$ cat src/rtl/matrix_input_ctrl_pkg.sv
// Shared definitions for the matrix input stage.
// Holds the FSM encoding, default limits and storage header layout.
package matrix_input_ctrl_pkg;

  typedef enum logic [3:0] {
    IDLE,
    GET_M,
    GET_N,
    REQ_ADDR,
    HDR_M,
    HDR_N,
    DATA,
    DONE,
    WAIT_OFF,
    ERROR
  } state_t;

  localparam int unsigned MAX_DIM_DEF = 5;
  localparam int unsigned MAX_VAL_DEF = 9;

  localparam logic [7:0] HDR_M_OFS = 8'd0;
  localparam logic [7:0] HDR_N_OFS = 8'd1;
  localparam logic [7:0] DATA_OFS  = 8'd2;

endpackage

$ cat src/rtl/matrix_input_ctrl_lfsr8.sv
// 8-bit Fibonacci LFSR (taps 8,6,5,4) that advances only when stepped.
module lfsr8 #(
  parameter logic [7:0] SEED = 8'hA5
) (
  input  logic       clk,
  input  logic       rst_n,
  input  logic       step,
  output logic [7:0] q
);

  always_ff @(posedge clk or negedge rst_n) begin
    if (!rst_n) begin
      q <= SEED;
    end else if (step) begin
      q <= {q[6:0], q[7] ^ q[5] ^ q[4] ^ q[3]};
    end
  end

endmodule

$ cat src/rtl/matrix_input_ctrl.sv
// Captures matrix dimensions from a token stream, obtains a base address,
// then writes the header and elements (manual tokens or LFSR values) into storage.
module matrix_input_ctrl
  import matrix_input_ctrl_pkg::*;
#(
  parameter int unsigned MAX_DIM   = MAX_DIM_DEF,
  parameter int unsigned MAX_VAL   = MAX_VAL_DEF,
  parameter logic [7:0]  LFSR_SEED = 8'hA5
) (
  input  logic        clk,
  input  logic        rst_n,
  input  logic        i_en,
  input  logic        i_is_gen_mode,
  input  logic        i_tok_valid,
  input  logic [7:0]  i_tok_data,
  output logic        o_tok_ready,
  output logic        o_dims_valid,
  output logic [31:0] o_dim_m,
  output logic [31:0] o_dim_n,
  input  logic        i_addr_ready,
  input  logic [7:0]  i_base_addr,
  output logic        o_wr_en,
  output logic [7:0]  o_wr_addr,
  output logic [7:0]  o_wr_data,
  output logic        o_rx_done,
  output logic        o_error_flag
);

  localparam logic [7:0] MAX_DIM_B = 8'(MAX_DIM);
  localparam logic [7:0] MAX_VAL_B = 8'(MAX_VAL);

  state_t     state;
  logic       gen_mode;
  logic [7:0] dim_m;
  logic [7:0] dim_n;
  logic [7:0] base;
  logic [4:0] count;
  logic [4:0] idx;
  logic [7:0] lfsr_q;
  logic [7:0] nibble;
  logic [7:0] gen_val;
  logic       gen_step;

  assign o_dim_m = {24'd0, dim_m};
  assign o_dim_n = {24'd0, dim_n};

  assign o_tok_ready = (state == GET_M) || (state == GET_N) ||
                       ((state == DATA) && !gen_mode);

  // The LFSR advances only on cycles that actually issue a generated element.
  assign gen_step = i_en && gen_mode && ((state == HDR_N) || (state == DATA));

  assign nibble  = {4'd0, lfsr_q[3:0]};
  assign gen_val = (nibble > MAX_VAL_B) ? (nibble - (MAX_VAL_B + 8'd1)) : nibble;

  lfsr8 #(.SEED(LFSR_SEED)) u_lfsr (
    .clk   (clk),
    .rst_n (rst_n),
    .step  (gen_step),
    .q     (lfsr_q)
  );

  always_ff @(posedge clk or negedge rst_n) begin
    if (!rst_n) begin
      state        <= IDLE;
      gen_mode     <= 1'b0;
      dim_m        <= 8'd0;
      dim_n        <= 8'd0;
      base         <= 8'd0;
      count        <= 5'd0;
      idx          <= 5'd0;
      o_dims_valid <= 1'b0;
      o_wr_en      <= 1'b0;
      o_wr_addr    <= 8'd0;
      o_wr_data    <= 8'd0;
      o_rx_done    <= 1'b0;
      o_error_flag <= 1'b0;
    end else begin
      o_wr_en   <= 1'b0;
      o_rx_done <= 1'b0;
      // Dropping i_en outside IDLE aborts the session ahead of any other event.
      if ((state != IDLE) && !i_en) begin
        state        <= IDLE;
        o_dims_valid <= 1'b0;
        o_error_flag <= 1'b0;
      end else begin
        unique case (state)
          IDLE: begin
            if (i_en) begin
              gen_mode <= i_is_gen_mode;
              state    <= GET_M;
            end
          end
          GET_M: begin
            if (i_tok_valid) begin
              if ((i_tok_data == 8'd0) || (i_tok_data > MAX_DIM_B)) begin
                state        <= ERROR;
                o_error_flag <= 1'b1;
              end else begin
                dim_m <= i_tok_data;
                state <= GET_N;
              end
            end
          end
          GET_N: begin
            if (i_tok_valid) begin
              if ((i_tok_data == 8'd0) || (i_tok_data > MAX_DIM_B)) begin
                state        <= ERROR;
                o_error_flag <= 1'b1;
              end else begin
                dim_n        <= i_tok_data;
                count        <= dim_m[4:0] * i_tok_data[4:0];
                o_dims_valid <= 1'b1;
                state        <= REQ_ADDR;
              end
            end
          end
          REQ_ADDR: begin
            if (i_addr_ready) begin
              base         <= i_base_addr;
              o_dims_valid <= 1'b0;
              o_wr_en      <= 1'b1;
              o_wr_addr    <= i_base_addr + HDR_M_OFS;
              o_wr_data    <= dim_m;
              state        <= HDR_M;
            end
          end
          HDR_M: begin
            o_wr_en   <= 1'b1;
            o_wr_addr <= base + HDR_N_OFS;
            o_wr_data <= dim_n;
            state     <= HDR_N;
          end
          HDR_N: begin
            idx   <= 5'd0;
            state <= DATA;
            // Generated data follows the header with no bubble.
            if (gen_mode) begin
              o_wr_en   <= 1'b1;
              o_wr_addr <= base + DATA_OFS;
              o_wr_data <= gen_val;
              idx       <= 5'd1;
              if (count == 5'd1) state <= DONE;
            end
          end
          DATA: begin
            if (gen_mode || i_tok_valid) begin
              if (!gen_mode && (i_tok_data > MAX_VAL_B)) begin
                state        <= ERROR;
                o_error_flag <= 1'b1;
              end else begin
                o_wr_en   <= 1'b1;
                o_wr_addr <= base + DATA_OFS + {3'd0, idx};
                o_wr_data <= gen_mode ? gen_val : i_tok_data;
                idx       <= idx + 5'd1;
                if (idx == count - 5'd1) state <= DONE;
              end
            end
          end
          DONE: begin
            o_rx_done <= 1'b1;
            state     <= WAIT_OFF;
          end
          WAIT_OFF, ERROR: begin
            state <= state;
          end
          default: state <= IDLE;
        endcase
      end
    end
  end

endmodule

$ cat config.mk
export PLATFORM = asap7
export DESIGN_NAME = matrix_input_ctrl
export DESIGN_NICKNAME = d
export VERILOG_FILES = /design/src/rtl/matrix_input_ctrl_pkg.sv /design/src/rtl/matrix_input_ctrl_lfsr8.sv /design/src/rtl/matrix_input_ctrl.sv
export SDC_FILE = /design/constraint.sdc
export NUM_CORES = 1
export LEC_CHECK = 0
export ABC_CLOCK_PERIOD_IN_PS = 340
export BUFFER_PORTS_ARGS = -buffer_cell BUFx4_ASAP7_75t_R
export CAP_MARGIN = 20
export CORE_ASPECT_RATIO = 0.7
export CORE_UTILIZATION = 41
export CORNER = BC
export DETAILED_ROUTE_END_ITERATION = 10
export HOLD_SLACK_MARGIN = 5.0
export PLACE_DENSITY = 0.61
export SKIP_LAST_GASP = 1
export SLEW_MARGIN = 15
export SYNTH_ARGS = -nofsm -noshare
export SYNTH_HDL_FRONTEND = slang
export SYNTH_SLANG_ARGS = --single-unit
$ cat constraint.sdc
# times in ps, capacitances in fF
create_clock -name clk -period 340 [get_ports clk]
set_input_delay 17 -clock clk [delete_from_list [all_inputs] [get_ports clk]]
set_output_delay 17 -clock clk [all_outputs]
set_load 5 [all_outputs]
* Word level (Yosys, flattened, before mapping)
Cells that the tools add are included.
Storage, ports and cells: register bits 67, latch bits 0, bits in writable memories 0, ROM bits 0, input bits 22, word-level logic and storage cells 133, memories kept 0
Operators by class: add/subtract/negate cells 6, multipliers 1, div/mod/pow operators 0, magnitude comparators 3, eq/ne operators 26, shift operators 0, muxes and demuxes 48, bitwise operators 5, reduce and logical (&&, ||, !) cells 30
Operators by type and width (number):
- 2-to-1 mux 8 bit | 10
- one-hot mux 8 bit (4 select lines) | 2
- 2-to-1 mux 4 bit | 10
- one-hot mux 4 bit (9 select lines) | 1
- 2-to-1 mux 1 bit | 19
- equality test 4 x 3 -> 1 bit (second input constant) | 4
- AND reduction 4 bit | 4
- inequality test 3 x 1 -> 1 bit (second input constant) | 4
- 2-to-1 mux 5 bit | 2
- one-hot mux 5 bit (2 select lines) | 1
- inequality test 3 bit (second input constant) | 3
- adder 8 x 1 -> 8 bit (second input constant) | 1
- adder 8 x 2 -> 8 bit (second input constant) | 1
- adder 8 x 5 -> 8 bit | 1
- equality test 4 x 2 -> 1 bit (second input constant) | 2
- equality test 4 bit (second input constant) | 2
- greater-than comparator 8 x 3 -> 1 bit (second input constant) | 1
- greater-than comparator 8 x 4 -> 1 bit (second input constant) | 1
- logical NOT 8 bit | 1
- inequality test 2 bit (second input constant) | 4
- nonzero test 4 bit | 2
- AND reduction 7 bit | 1
- inequality test 3 x 2 -> 1 bit (second input constant) | 2
- AND reduction 3 bit | 2
- other kinds (23) | 38

* Depth between registers and ports, before layout
Gate-level depths: netlist of run 1.
depth in word-level cells 7, depth in mapped cells 13, depth with buffers taken out 12

* Cells and area by module
From an unflattened synthesis of run 1, not the netlist that was laid out.
Unflattened totals: cells, all modules 567, area, all modules 72.813 sq um
Modules (own cells, without submodules):
- matrix_input_ctrl | instances 1, cells each 528, area an instance 67.010 sq um, sequential area each 22.366 sq um
- lfsr8 | instances 1, cells each 39, area an instance 5.803 sq um, sequential area each 3.033 sq um

* Least setup slack after synthesis of run 1
OpenSTA, ideal clock, no wires.
path kind reg2reg, from reg dim_m[0], to reg count[4], library setup time 14.7 ps, arrival time 310.6 ps, required time 325.3 ps, slack 14.6 ps, cell stages (with the launch flop) 14, buffers on the path 1, cell sequence DFFASRHQNx1 BUFx2 INVx1 OA211x2 NOR2x1 XNOR2x2 FAx1 INVx1 FAx1 XNOR2x2 OA21x2 OR3x1 AND3x1 OA31x2
Between the ends: cells in the longest elaborated chain, start to end 1
Ends and longest elaborated chain:
- from (decl) | line matrix_input_ctrl.sv:34 | logic [7:0] dim_m;
- from (signal assigned) | line matrix_input_ctrl.sv:100 | dim_m <= i_tok_data;
- multiplier 5 x 5 -> 5 bit | line matrix_input_ctrl.sv:112 | count <= dim_m[4:0] * i_tok_data[4:0];
- to (signal assigned) | line matrix_input_ctrl.sv:112
- to (decl) | line matrix_input_ctrl.sv:37 | logic [4:0] count;
No other way between the ends. A chain may end at the register's enable or synchronous reset.

* Worst setup path after layout of run 1
from reg dim_m[1], to reg count[4]
The elaborated chain is that of the path after synthesis.

==> reports/metrics.cfg, run 1 <==
[grt]
grt_start_max_net_pins=61
top_usage_layer=M2
grt_pass1_vias=5063
use_m2_pct=21.8
use_m3_pct=15.3
gr-total-overflow=0
grt_pass1_wl_um=2580
grtUsagem4_pct=3.18
grt_util_all_layers_pct=8.79

[yosys]
ys.flop_type=DFFASRHQNx1
synth_top_cells_by_area=DFFASRHQNx1 35%, BUFx2 7.3%, AND2x2 4.6%
yosys_warnings=1
async_flop_share_pct=100
syn_inst=557
netlist_top_cells_count=72 x BUFx2, 67 x DFFASRHQNx1, 65 x INVx1, 38 x AND2x2, 37 x AO21x1
ys_seq_elements=67
seq_area_frac_synth_pct=35.1
netlist-cell-type-count=41
synth_top_area_share_pct=35.1
netlist_area_um2=72.3
post-synth-top-count-cell=BUFx2
synth.avg_cell_area_um2=0.130
synth_top_area_cell=DFFASRHQNx1

[sta]
rsz0062_at_grt=no
finalCritPeriodShare_pct=93.7
hold_viol=0
setup_viol=0
setup_tns_ps=0
relSlewSlack_pct=54.2
tightest_slew_ps=147
max_freq_ghz=3.14
fin_skew_ps=3.19
min_period_ps=319
finalMaxSlewViolations=0

[clock_network]
path_clk_slew_ps=18
cts_max_level=3
cts_tree=done
clock_sinks=67
postCtsResizedCells=0
worstSkewPairLatency_ps=48
cts_root_buffer=BUFx4
clockBufferDepth=2
numCtsBuffers=9

[pwr]
ir_worst_vdd_uv=7390
p_leak_nw=46.7
power.density_nw_per_um2=19400

[placed_design]
port_buffers=58
dp_hpwl_um=1230
place_congestion=0.601

[worst_hold_path]
holdPathEnd=base[7]
worstHoldPathType=in -> reg
hp-start=i_base_addr[7]
min_path_cells=4

[worst_setup_path]
worstSetupStartpointType=flop
worstSetupPathType=reg -> reg
reg2reg_from=dim_m[1]
endpoint_kind=flop
rr_endpoint=count[4]
reg2regPathDepth=12
arrival_ps=353
ff2ff_setup_slack_ps=21
cp_max_fo=8
worstPathRequired_ps=375
startpoint=dim_m[1]

[route]
vias=5557
drt-initial-drc-count=163
post_drt_wl_per_cell_um=2.17
drt_pass1_iterations=4
routed_wirelength_um=1680
drtAntennaViolNets=0
viasPerCell=7.16
drc=0

[die]
io_pins=107
fp.dieArea_um2=234
core_um2=171
start_util_pct=42.3
fp.dieW_um=17.9
core.rowCount=40
dieHeight_um=13.1

[finish]
drive_above_1_share_pct=36.4
insertedDiodeCount=0
nets=717
final_util_pct=48.8
syn_to_final_growth_pct=15.3

[run_status]
outcome=complete, no violations

[job]
cap_violations=0

==> worst max-delay path, stage by stage (launching register included) <==
cell	delay, ps
DFFASRHQNx1	62
INVx1	13
OA211x2	32
NOR2x1	9
XNOR2x2	27
FAx1	29
INVx1	12
FAx1	19
XNOR2x2	27
OA21x2	18
OR3x1	15
AND3x1	20
OA31x2	20
==> sequential cells by signal, indices dropped and copies added (netlist names) <==
signal / flops
base: 8
o_wr_en: 1
o_wr_addr: 8
gen_mode: 1
o_wr_data: 8
idx: 5
o_rx_done: 1
dim_n: 8
count: 5
u_lfsr.q: 8
o_error_flag: 1
state: 4
dim_m: 8
o_dims_valid: 1
==> worst max-delay path by stage <==
stage,endpoint,cells after the start
floorplan,count[4],13
global placement,count[4],12
detailed placement,count[4],12
CTS,count[4],12
global route,count[4],12
finish,count[4],12
==> per-layer routing <==
layer | routed length [um] | vias up
M1 | - | 1997
M2 | 679 | 3043
M3 | 723 | 427
M4 | 200 | 90
M5 | 80 | 0
M6 | 0 | 0
M7 | 0 | -
==> what timing repair did <==
action	in CTS	in global routing
endpoints found under the hold margin	82	0
setup buffers	0	0
hold buffers	27	0
==> cell families (layout without fill, tap and decap cells) <==
family	count (synthesis)	after routing	synth area share, %
buffers and inverters	147	173	12.6
adder cells (fa/ha/maj)	6	6	1.49
AO/OA/AOI/OAI	145	145	23.6
AND/OR/NAND/NOR	160	160	20.3
other	2	115	0.121
XOR/XNOR	30	30	6.70
flip-flops	67	67	35.1
==> final cells by class <==
| cell class | count | area (um2) |
|---|---|---|
| Clock inverter | 5 | 0.452 |
| Tie cell | 115 | 5.03 |
| Inverter | 65 | 2.84 |
| Fill cell | 961 | 87.5 |
| Timing Repair Buffer | 92 | 8.50 |
| Clock buffer | 11 | 1.17 |
| Multi-Input combinational cell | 341 | 37.7 |
| Sequential cell | 67 | 25.4 |
| Tap cell | 80 | 2.33 |
==> where the power goes <==
| group | internal, W | switching [W] |
|---|---|---|
| Sequential | 0.000362 | 0.000115 |
| Clock | 0.0000898 | 0.000122 |
| Combinational | 0.000469 | 0.000457 |
==> placed cells by master, fill, tap and decap left out, types with 18 or more instances in the layout <==
master       Yosys  final
DFFASRHQNx1     67     67
BUFx4            0     67
AO21x1          37     37
OA211x2         25     25
NOR2x1          18     18
AND3x1          23     23
AND2x2          38     38
INVx1           65     65
OA21x2          29     29
XNOR2x2         19     19
NAND2x1         24     24
TIELOx1          1     48
OR3x1           21     21
BUFx2           72     28
TIEHIx1          1     67
==> metrics by stage <==
| stage | power (W) | setup slack, ps | hold slack [ps] | area (um2) | std cells |
|---|---|---|---|---|---|
| after floorplan | 0.00128 | 14.6 | -8.79 | 77.2 | 670 |
| after global placement | 0.00139 | 35.1 | 37.7 | 79.8 | 733 |
| after detailed placement | 0.00139 | 27.9 | 38.3 | 79.8 | 733 |
| after CTS | 0.00161 | 23.8 | 5.38 | 83.4 | 776 |
| after global routing | 0.00167 | 13.2 | 5.52 | 83.4 | 776 |
| final | 0.00162 | 21.3 | 6.91 | 83.4 | 776 |
No activity file was read; power rests on OpenSTA's default activity.
==> run 2, diff against run 1 <==
CELL_PAD_IN_SITES_DETAIL_PLACEMENT = 0   (was default)
CELL_PAD_IN_SITES_GLOBAL_PLACEMENT = 1   (was default)
PLACE_DENSITY = 0.75   (was 0.61)
==> run 2 against run 1 <==
Against the previous run:
- the flow now finishes with violations (hold timing)
- worst hold slack got worse by 9.2 ps
- clock-buffer cell count unchanged
- global-route usage about the same
- register-to-register slack improved by 15 ps
- sequential power decreased by 0.8%
- highest routed layer unchanged
- via count is essentially flat
- die area unchanged
==> reports/metrics.cfg, run 2 (synthesized netlist as in run 1, its figures left out) <==
[finish]
nets=717  ; unchanged
final_util_pct=49.0  ; +0.15 points
drive_above_1_share_pct=36.4  ; unchanged
final_cell_mix=67 x DFFASRHQNx1, 67 x TIEHIx1, 67 x BUFx4
insertedDiodeCount=0  ; unchanged
syn_to_final_growth_pct=15.7
final_cells=776  ; unchanged

[clock_network]
cts_root_buffer=BUFx4
path_clk_slew_ps=19  ; about the same
numCtsBuffers=9  ; unchanged
cts_setup_buffers=0  ; unchanged
clockBufferDepth=2  ; unchanged
cts_hold_buf=27  ; unchanged
worstSkewPairLatency_ps=49  ; about the same
cts_max_level=3  ; unchanged
cts_tree=done
postCtsResizedCells=0  ; unchanged
clock_sinks=67  ; unchanged

[route]
post_drt_wl_per_cell_um=2.17  ; about the same
drc=0  ; unchanged
drtAntennaViolNets=0  ; unchanged
drt-initial-drc-count=171  ; +4.9%
vias=5552  ; -0.090%
drt_pass1_iterations=4  ; unchanged
viasPerCell=7.15  ; about the same
routed_wirelength_um=1680  ; about the same

[worst_setup_path]
arrival_ps=339  ; -14 ps
cp-endpoint=count[4]
endpoint_kind=flop
cp_max_fo=7  ; -1
ff2ff_setup_slack_ps=36  ; +15 ps
reg2reg_from=dim_m[0]
startpoint=dim_m[0]
worstPathRequired_ps=375  ; about the same
worstSetupStartpointType=flop
worstSetupPathType=reg -> reg
reg2regPathDepth=12  ; unchanged
rr_endpoint=count[4]

[die]
core.rowCount=40  ; unchanged
fp.dieW_um=17.9  ; unchanged
dieHeight_um=13.1  ; unchanged
start_util_pct=42.3  ; unchanged
fp.dieArea_um2=234  ; unchanged
core_um2=171  ; unchanged
io_pins=107  ; unchanged

[sta]
relSlewSlack_pct=30.5  ; -24 points
fin_skew_ps=3.39  ; +0.200 ps
setup_viol=0  ; unchanged
min_period_ps=304  ; -15.2 ps
rsz0062_at_grt=no
whs_ps=-2.29  ; -9.20 ps
max_freq_ghz=3.29  ; +5.0%
hold_viol=2  ; +2
finalMaxSlewViolations=0  ; unchanged
setup_tns_ps=0  ; unchanged
finalCritPeriodShare_pct=89.3  ; -4.5 points
tightest_slew_ps=222  ; +75.8 ps

[pwr]
power.density_nw_per_um2=19600  ; +1.2%
seq_power_share_pct=28.9  ; -0.7 points
ir_worst_vdd_uv=7880  ; +6.7%
p_sw_share_pct=42.4  ; -0.59 points
p_leak_nw=47.2  ; +0.86%
pwr-share-comb_pct=56.4  ; -0.9 points
power_w=0.00164  ; +1.5%
switching_power_w=0.000695  ; +0.14%
clockPowerShare_pct=14.7  ; +1.6 points
intPower_w=0.000945  ; +2.6%

[grt]
grt_pass1_vias=4930  ; -2.6%
grt_pass1_wl_um=2570  ; -0.46%
grt_start_max_net_pins=62  ; +1.6%
grt_util_all_layers_pct=8.82  ; +0.037 points
gr-total-overflow=0  ; unchanged

[placed_design]
dp_hpwl_um=1230  ; -0.11%
place_congestion=0.581  ; -3.5%
dpl.cell_count=733  ; unchanged
port_buffers=58  ; unchanged

[worst_hold_path]
worstHoldPathType=in -> async

[run_status]
outcome=complete, but fails checks
violations=hold timing

[job]
cap_violations=0  ; unchanged

==> run 2: stage by stage <==
| stage | worst slack, ps | cell area [um2] |
|---|---|---|
| floorplan | 14.6 | 77.2 |
| global placement | 41.9 | 79.8 |
| detailed placement | 39.6 | 79.8 |
| CTS | 36.3 | 83.6 |
| global route | 25.1 | 83.6 |
| finish | 36.5 | 83.6 |
==> run 2: area by class of cell <==
class,count,area (um2)
well taps,80,2.33
inverters,65,2.84
flip-flops and latches,67,25.4
tie cells,115,5.03
multi-input cells,341,37.7
fillers,935,87.2
clock buffers,11,1.39
repair buffers,92,8.50
clock inverters,5,0.496
==> run 2: how the worst min path moves through the flow <==
| stage | to | cells past startpoint |
|---|---|---|
| 2_1_floorplan | u_lfsr.q[0] | 0 |
| 4_1_cts | dim_n[2] | 3 |
| 3_3_place_gp | base[6] | 3 |
| 6_report | dim_n[3] | 3 |
| 3_5_place_dp | base[6] | 3 |
| 5_1_grt | dim_n[2] | 3 |
==> run 2: critical path, cell delays in order (launching register included) <==
cell         delay (ps)
DFFASRHQNx1          44
INVx1                17
OA211x2              35
NOR2x1               10
XNOR2x2              27
FAx1                 27
INVx1                12
FAx1                 18
XNOR2x2              27
OA21x2               18
OR3x1                16
AND3x1               20
OA31x2               20
==> run 2: metal layers <==
metal | vias up | wire length (um) | GRT usage, %
M7 | - | 0 | 0
M5 | 0 | 61 | 2.44
M2 | 3060 | 711 | 22.6
M4 | 74 | 208 | 3.98
M6 | 0 | 0 | 0
M1 | 1997 | - | -
M3 | 421 | 701 | 14.8
==> run 2: power groups by stage <==
stage	Clock, W	Combinational, W	Sequential (W)
after CTS	0.000244	0.000922	0.000472
final	0.000241	0.000926	0.000473
after global routing	0.000255	0.000961	0.000480
after global placement	0	0.000906	0.000479
after floorplan	0	0.000856	0.000422
after detailed placement	0	0.000911	0.000480
==> run 3, diff against run 2 <==
CELL_PAD_IN_SITES_DETAIL_PLACEMENT = 1   (was 0)
==> run 3 against run 2 <==
Against the previous run:
- the flow now finishes without violations
- worst setup slack worse by 4.8 ps
- clock-buffer cell count stayed put
- first-iteration DRC count decreased by 11%
- die area is the same
- largest cell class unchanged
==> reports/metrics.cfg, run 3 (synthesized netlist as in run 1, its figures left out) <==
[placed_design]
dp_hpwl_um=1320  ; +7.3%
place_congestion=0.581  ; unchanged
port_buffers=58  ; unchanged

[finish]
drive_above_1_share_pct=36.3  ; -0.092 points
nets=716  ; -0.14%
syn_to_final_growth_pct=15.2
fillCellCount=1191  ; +27%
insertedDiodeCount=0  ; unchanged
final_cell_mix=67 x DFFASRHQNx1, 67 x TIEHIx1, 67 x BUFx4

[worst_setup_path]
worstSetupStartpointType=flop
crit_path_top_delay_cell=DFFASRHQNx1
arrival_ps=343  ; +4 ps
worstPathRequired_ps=374  ; about the same
path_buf_inv=2  ; unchanged
critPathTopFamily=compound AO/OA/AOI/OAI gates
worst-path-stages=12  ; unchanged
slowest_delay_ps=45  ; about the same
cp_max_fo=7  ; unchanged
endpoint_kind=flop
path_cells=INVx1 -> OA211x2 -> NOR2x1 -> XNOR2x2 -> FAx1 -> INVx1 -> FAx1 -> XNOR2x2 -> OA21x2 -> OR3x1 -> AND3x1 -> OA31x2
worstSetupPathType=reg -> reg
reg2regPathDepth=12  ; unchanged

[grt]
grt_pass1_wl_um=2730  ; +6.3%
grt_pass1_vias=5178  ; +5.0%
gr-total-overflow=0  ; unchanged
grt_start_max_net_pins=63  ; +1.6%
grt_util_all_layers_pct=9.25  ; +0.42 points

[route]
drt_pass1_iterations=4  ; unchanged
vias=5585  ; +0.59%
post_drt_wl_per_cell_um=2.30  ; +5.9%
viasPerCell=7.21  ; +0.72%
routed_wirelength_um=1780  ; +5.8%
drt-initial-drc-count=153  ; -11%
drc=0  ; unchanged
drtAntennaViolNets=0  ; unchanged

[pwr]
p_leak_nw=46.8  ; -0.75%
ir_worst_vdd_uv=7270  ; -7.8%
power.density_nw_per_um2=19400  ; -1.0%

[run_status]
outcome=complete, no violations

[sta]
finalCritPeriodShare_pct=90.7  ; +1.4 points
relSlewSlack_pct=57.0  ; +27 points
whs_ps=6.79  ; +9.08 ps
tightest_slew_ps=137  ; -84.8 ps
finalMaxSlewViolations=0  ; unchanged
setup_tns_ps=0  ; unchanged
fin_skew_ps=3.46  ; +0.0690 ps
max_freq_ghz=3.24  ; -1.6%
min_period_ps=308  ; +4.84 ps
setup_viol=0  ; unchanged
rsz0062_at_grt=no
hold_viol=0  ; -2

[clock_network]
worstSkewPairLatency_ps=48  ; about the same
cts_root_buffer=BUFx4
clock_sinks=67  ; unchanged
clockBufferDepth=2  ; unchanged
numCtsBuffers=9  ; unchanged
cts_tree=done
path_clk_slew_ps=19  ; about the same
cts_max_level=3  ; unchanged
cts_setup_buffers=0  ; unchanged
postCtsResizedCells=0  ; unchanged

[die]
core_um2=171  ; unchanged
fp.dieW_um=17.9  ; unchanged
fp.dieArea_um2=234  ; unchanged
core.rowCount=40  ; unchanged
start_util_pct=42.3  ; unchanged
dieHeight_um=13.1  ; unchanged
io_pins=107  ; unchanged

[job]
cap_violations=0  ; unchanged

[worst_hold_path]
worstHoldPathType=in -> reg
min_path_cells=4

run 3: cell count changes in the layout (fill, tap and decap cells not counted), sizes merged:
cell | previous run | this run
BUF | 103 | 102
run 3: per-stage QoR:
step | util [%] | setup WS [ps] | instance area [um2] | std cells | power [W]
finish | 48.8 | 31.7 | 83.3 | 775 | 0.00162
detailed placement | 46.7 | 36.8 | 79.8 | 733 | 0.00140
global route | 48.8 | 24.1 | 83.3 | 775 | 0.00167
floorplan | - | 14.6 | 77.2 | 670 | 0.00128
global placement | 46.7 | 41.9 | 79.8 | 733 | 0.00139
CTS | 48.7 | 32.3 | 83.2 | 774 | 0.00162
run 3: worst paths after layout:
kind	startpoint	end	slack [ps]
worst max-delay path	dim_m[0]	count[4]	32
worst min-delay path	i_base_addr[7]	base[7]	7
worst max register to register	dim_m[0]	count[4]	32
worst min register to register	o_wr_addr[0]	o_wr_addr[0]	38
max in group asynchronous	rst_n	u_lfsr.q[7]	267
min in group asynchronous	rst_n	count[3]	14
run 3: timing repair:
| action | 4_1_cts | 5_1_grt |
|---|---|---|
| endpoints found under the setup margin | 0 | 0 |
| hold endpoints to repair | 80 | 1 |
| hold buffers | 25 | 1 |
run 3: worst register-to-register path: cells and delay by family (launching register included):
| kind | cells | stage delay (ps) |
|---|---|---|
| buf+inv | 2 | 30 |
| fa+ha+maj | 2 | 46 |
| simple gates | 3 | 45 |
| xor+xnor | 2 | 54 |
| flops | 1 | 45 |
| compound gates | 3 | 74 |
run 3: layout make-up:
| type | instances | area [um2] | area share, % |
|---|---|---|---|
| Tie cell | 115 | 5.03 | 6.04 |
| Sequential cell | 67 | 25.4 | 30.5 |
| Clock inverter | 5 | 0.452 | 0.543 |
| Inverter | 65 | 2.84 | 3.41 |
| Tap cell | 80 | 2.33 | 2.80 |
| Multi-Input combinational cell | 341 | 37.7 | 45.2 |
| Timing Repair Buffer | 91 | 8.43 | 10.1 |
| Clock buffer | 11 | 1.17 | 1.40 |
run 3: layer usage:
| layer | GRT usage [%] | routed length, um |
|---|---|---|
| M7 | 0 | 0 |
| M6 | 0 | 0 |
| M5 | 2.57 | 67 |
| M4 | 2.55 | 188 |
| M3 | 16.9 | 785 |
| M2 | 23.5 | 737 |
run 3: report_power, final:
| group | switching, W | internal, W |
|---|---|---|
| logic | 0.000462 | 0.000469 |
| registers | 0.000113 | 0.000362 |
| clock network | 0.000122 | 0.0000896 |
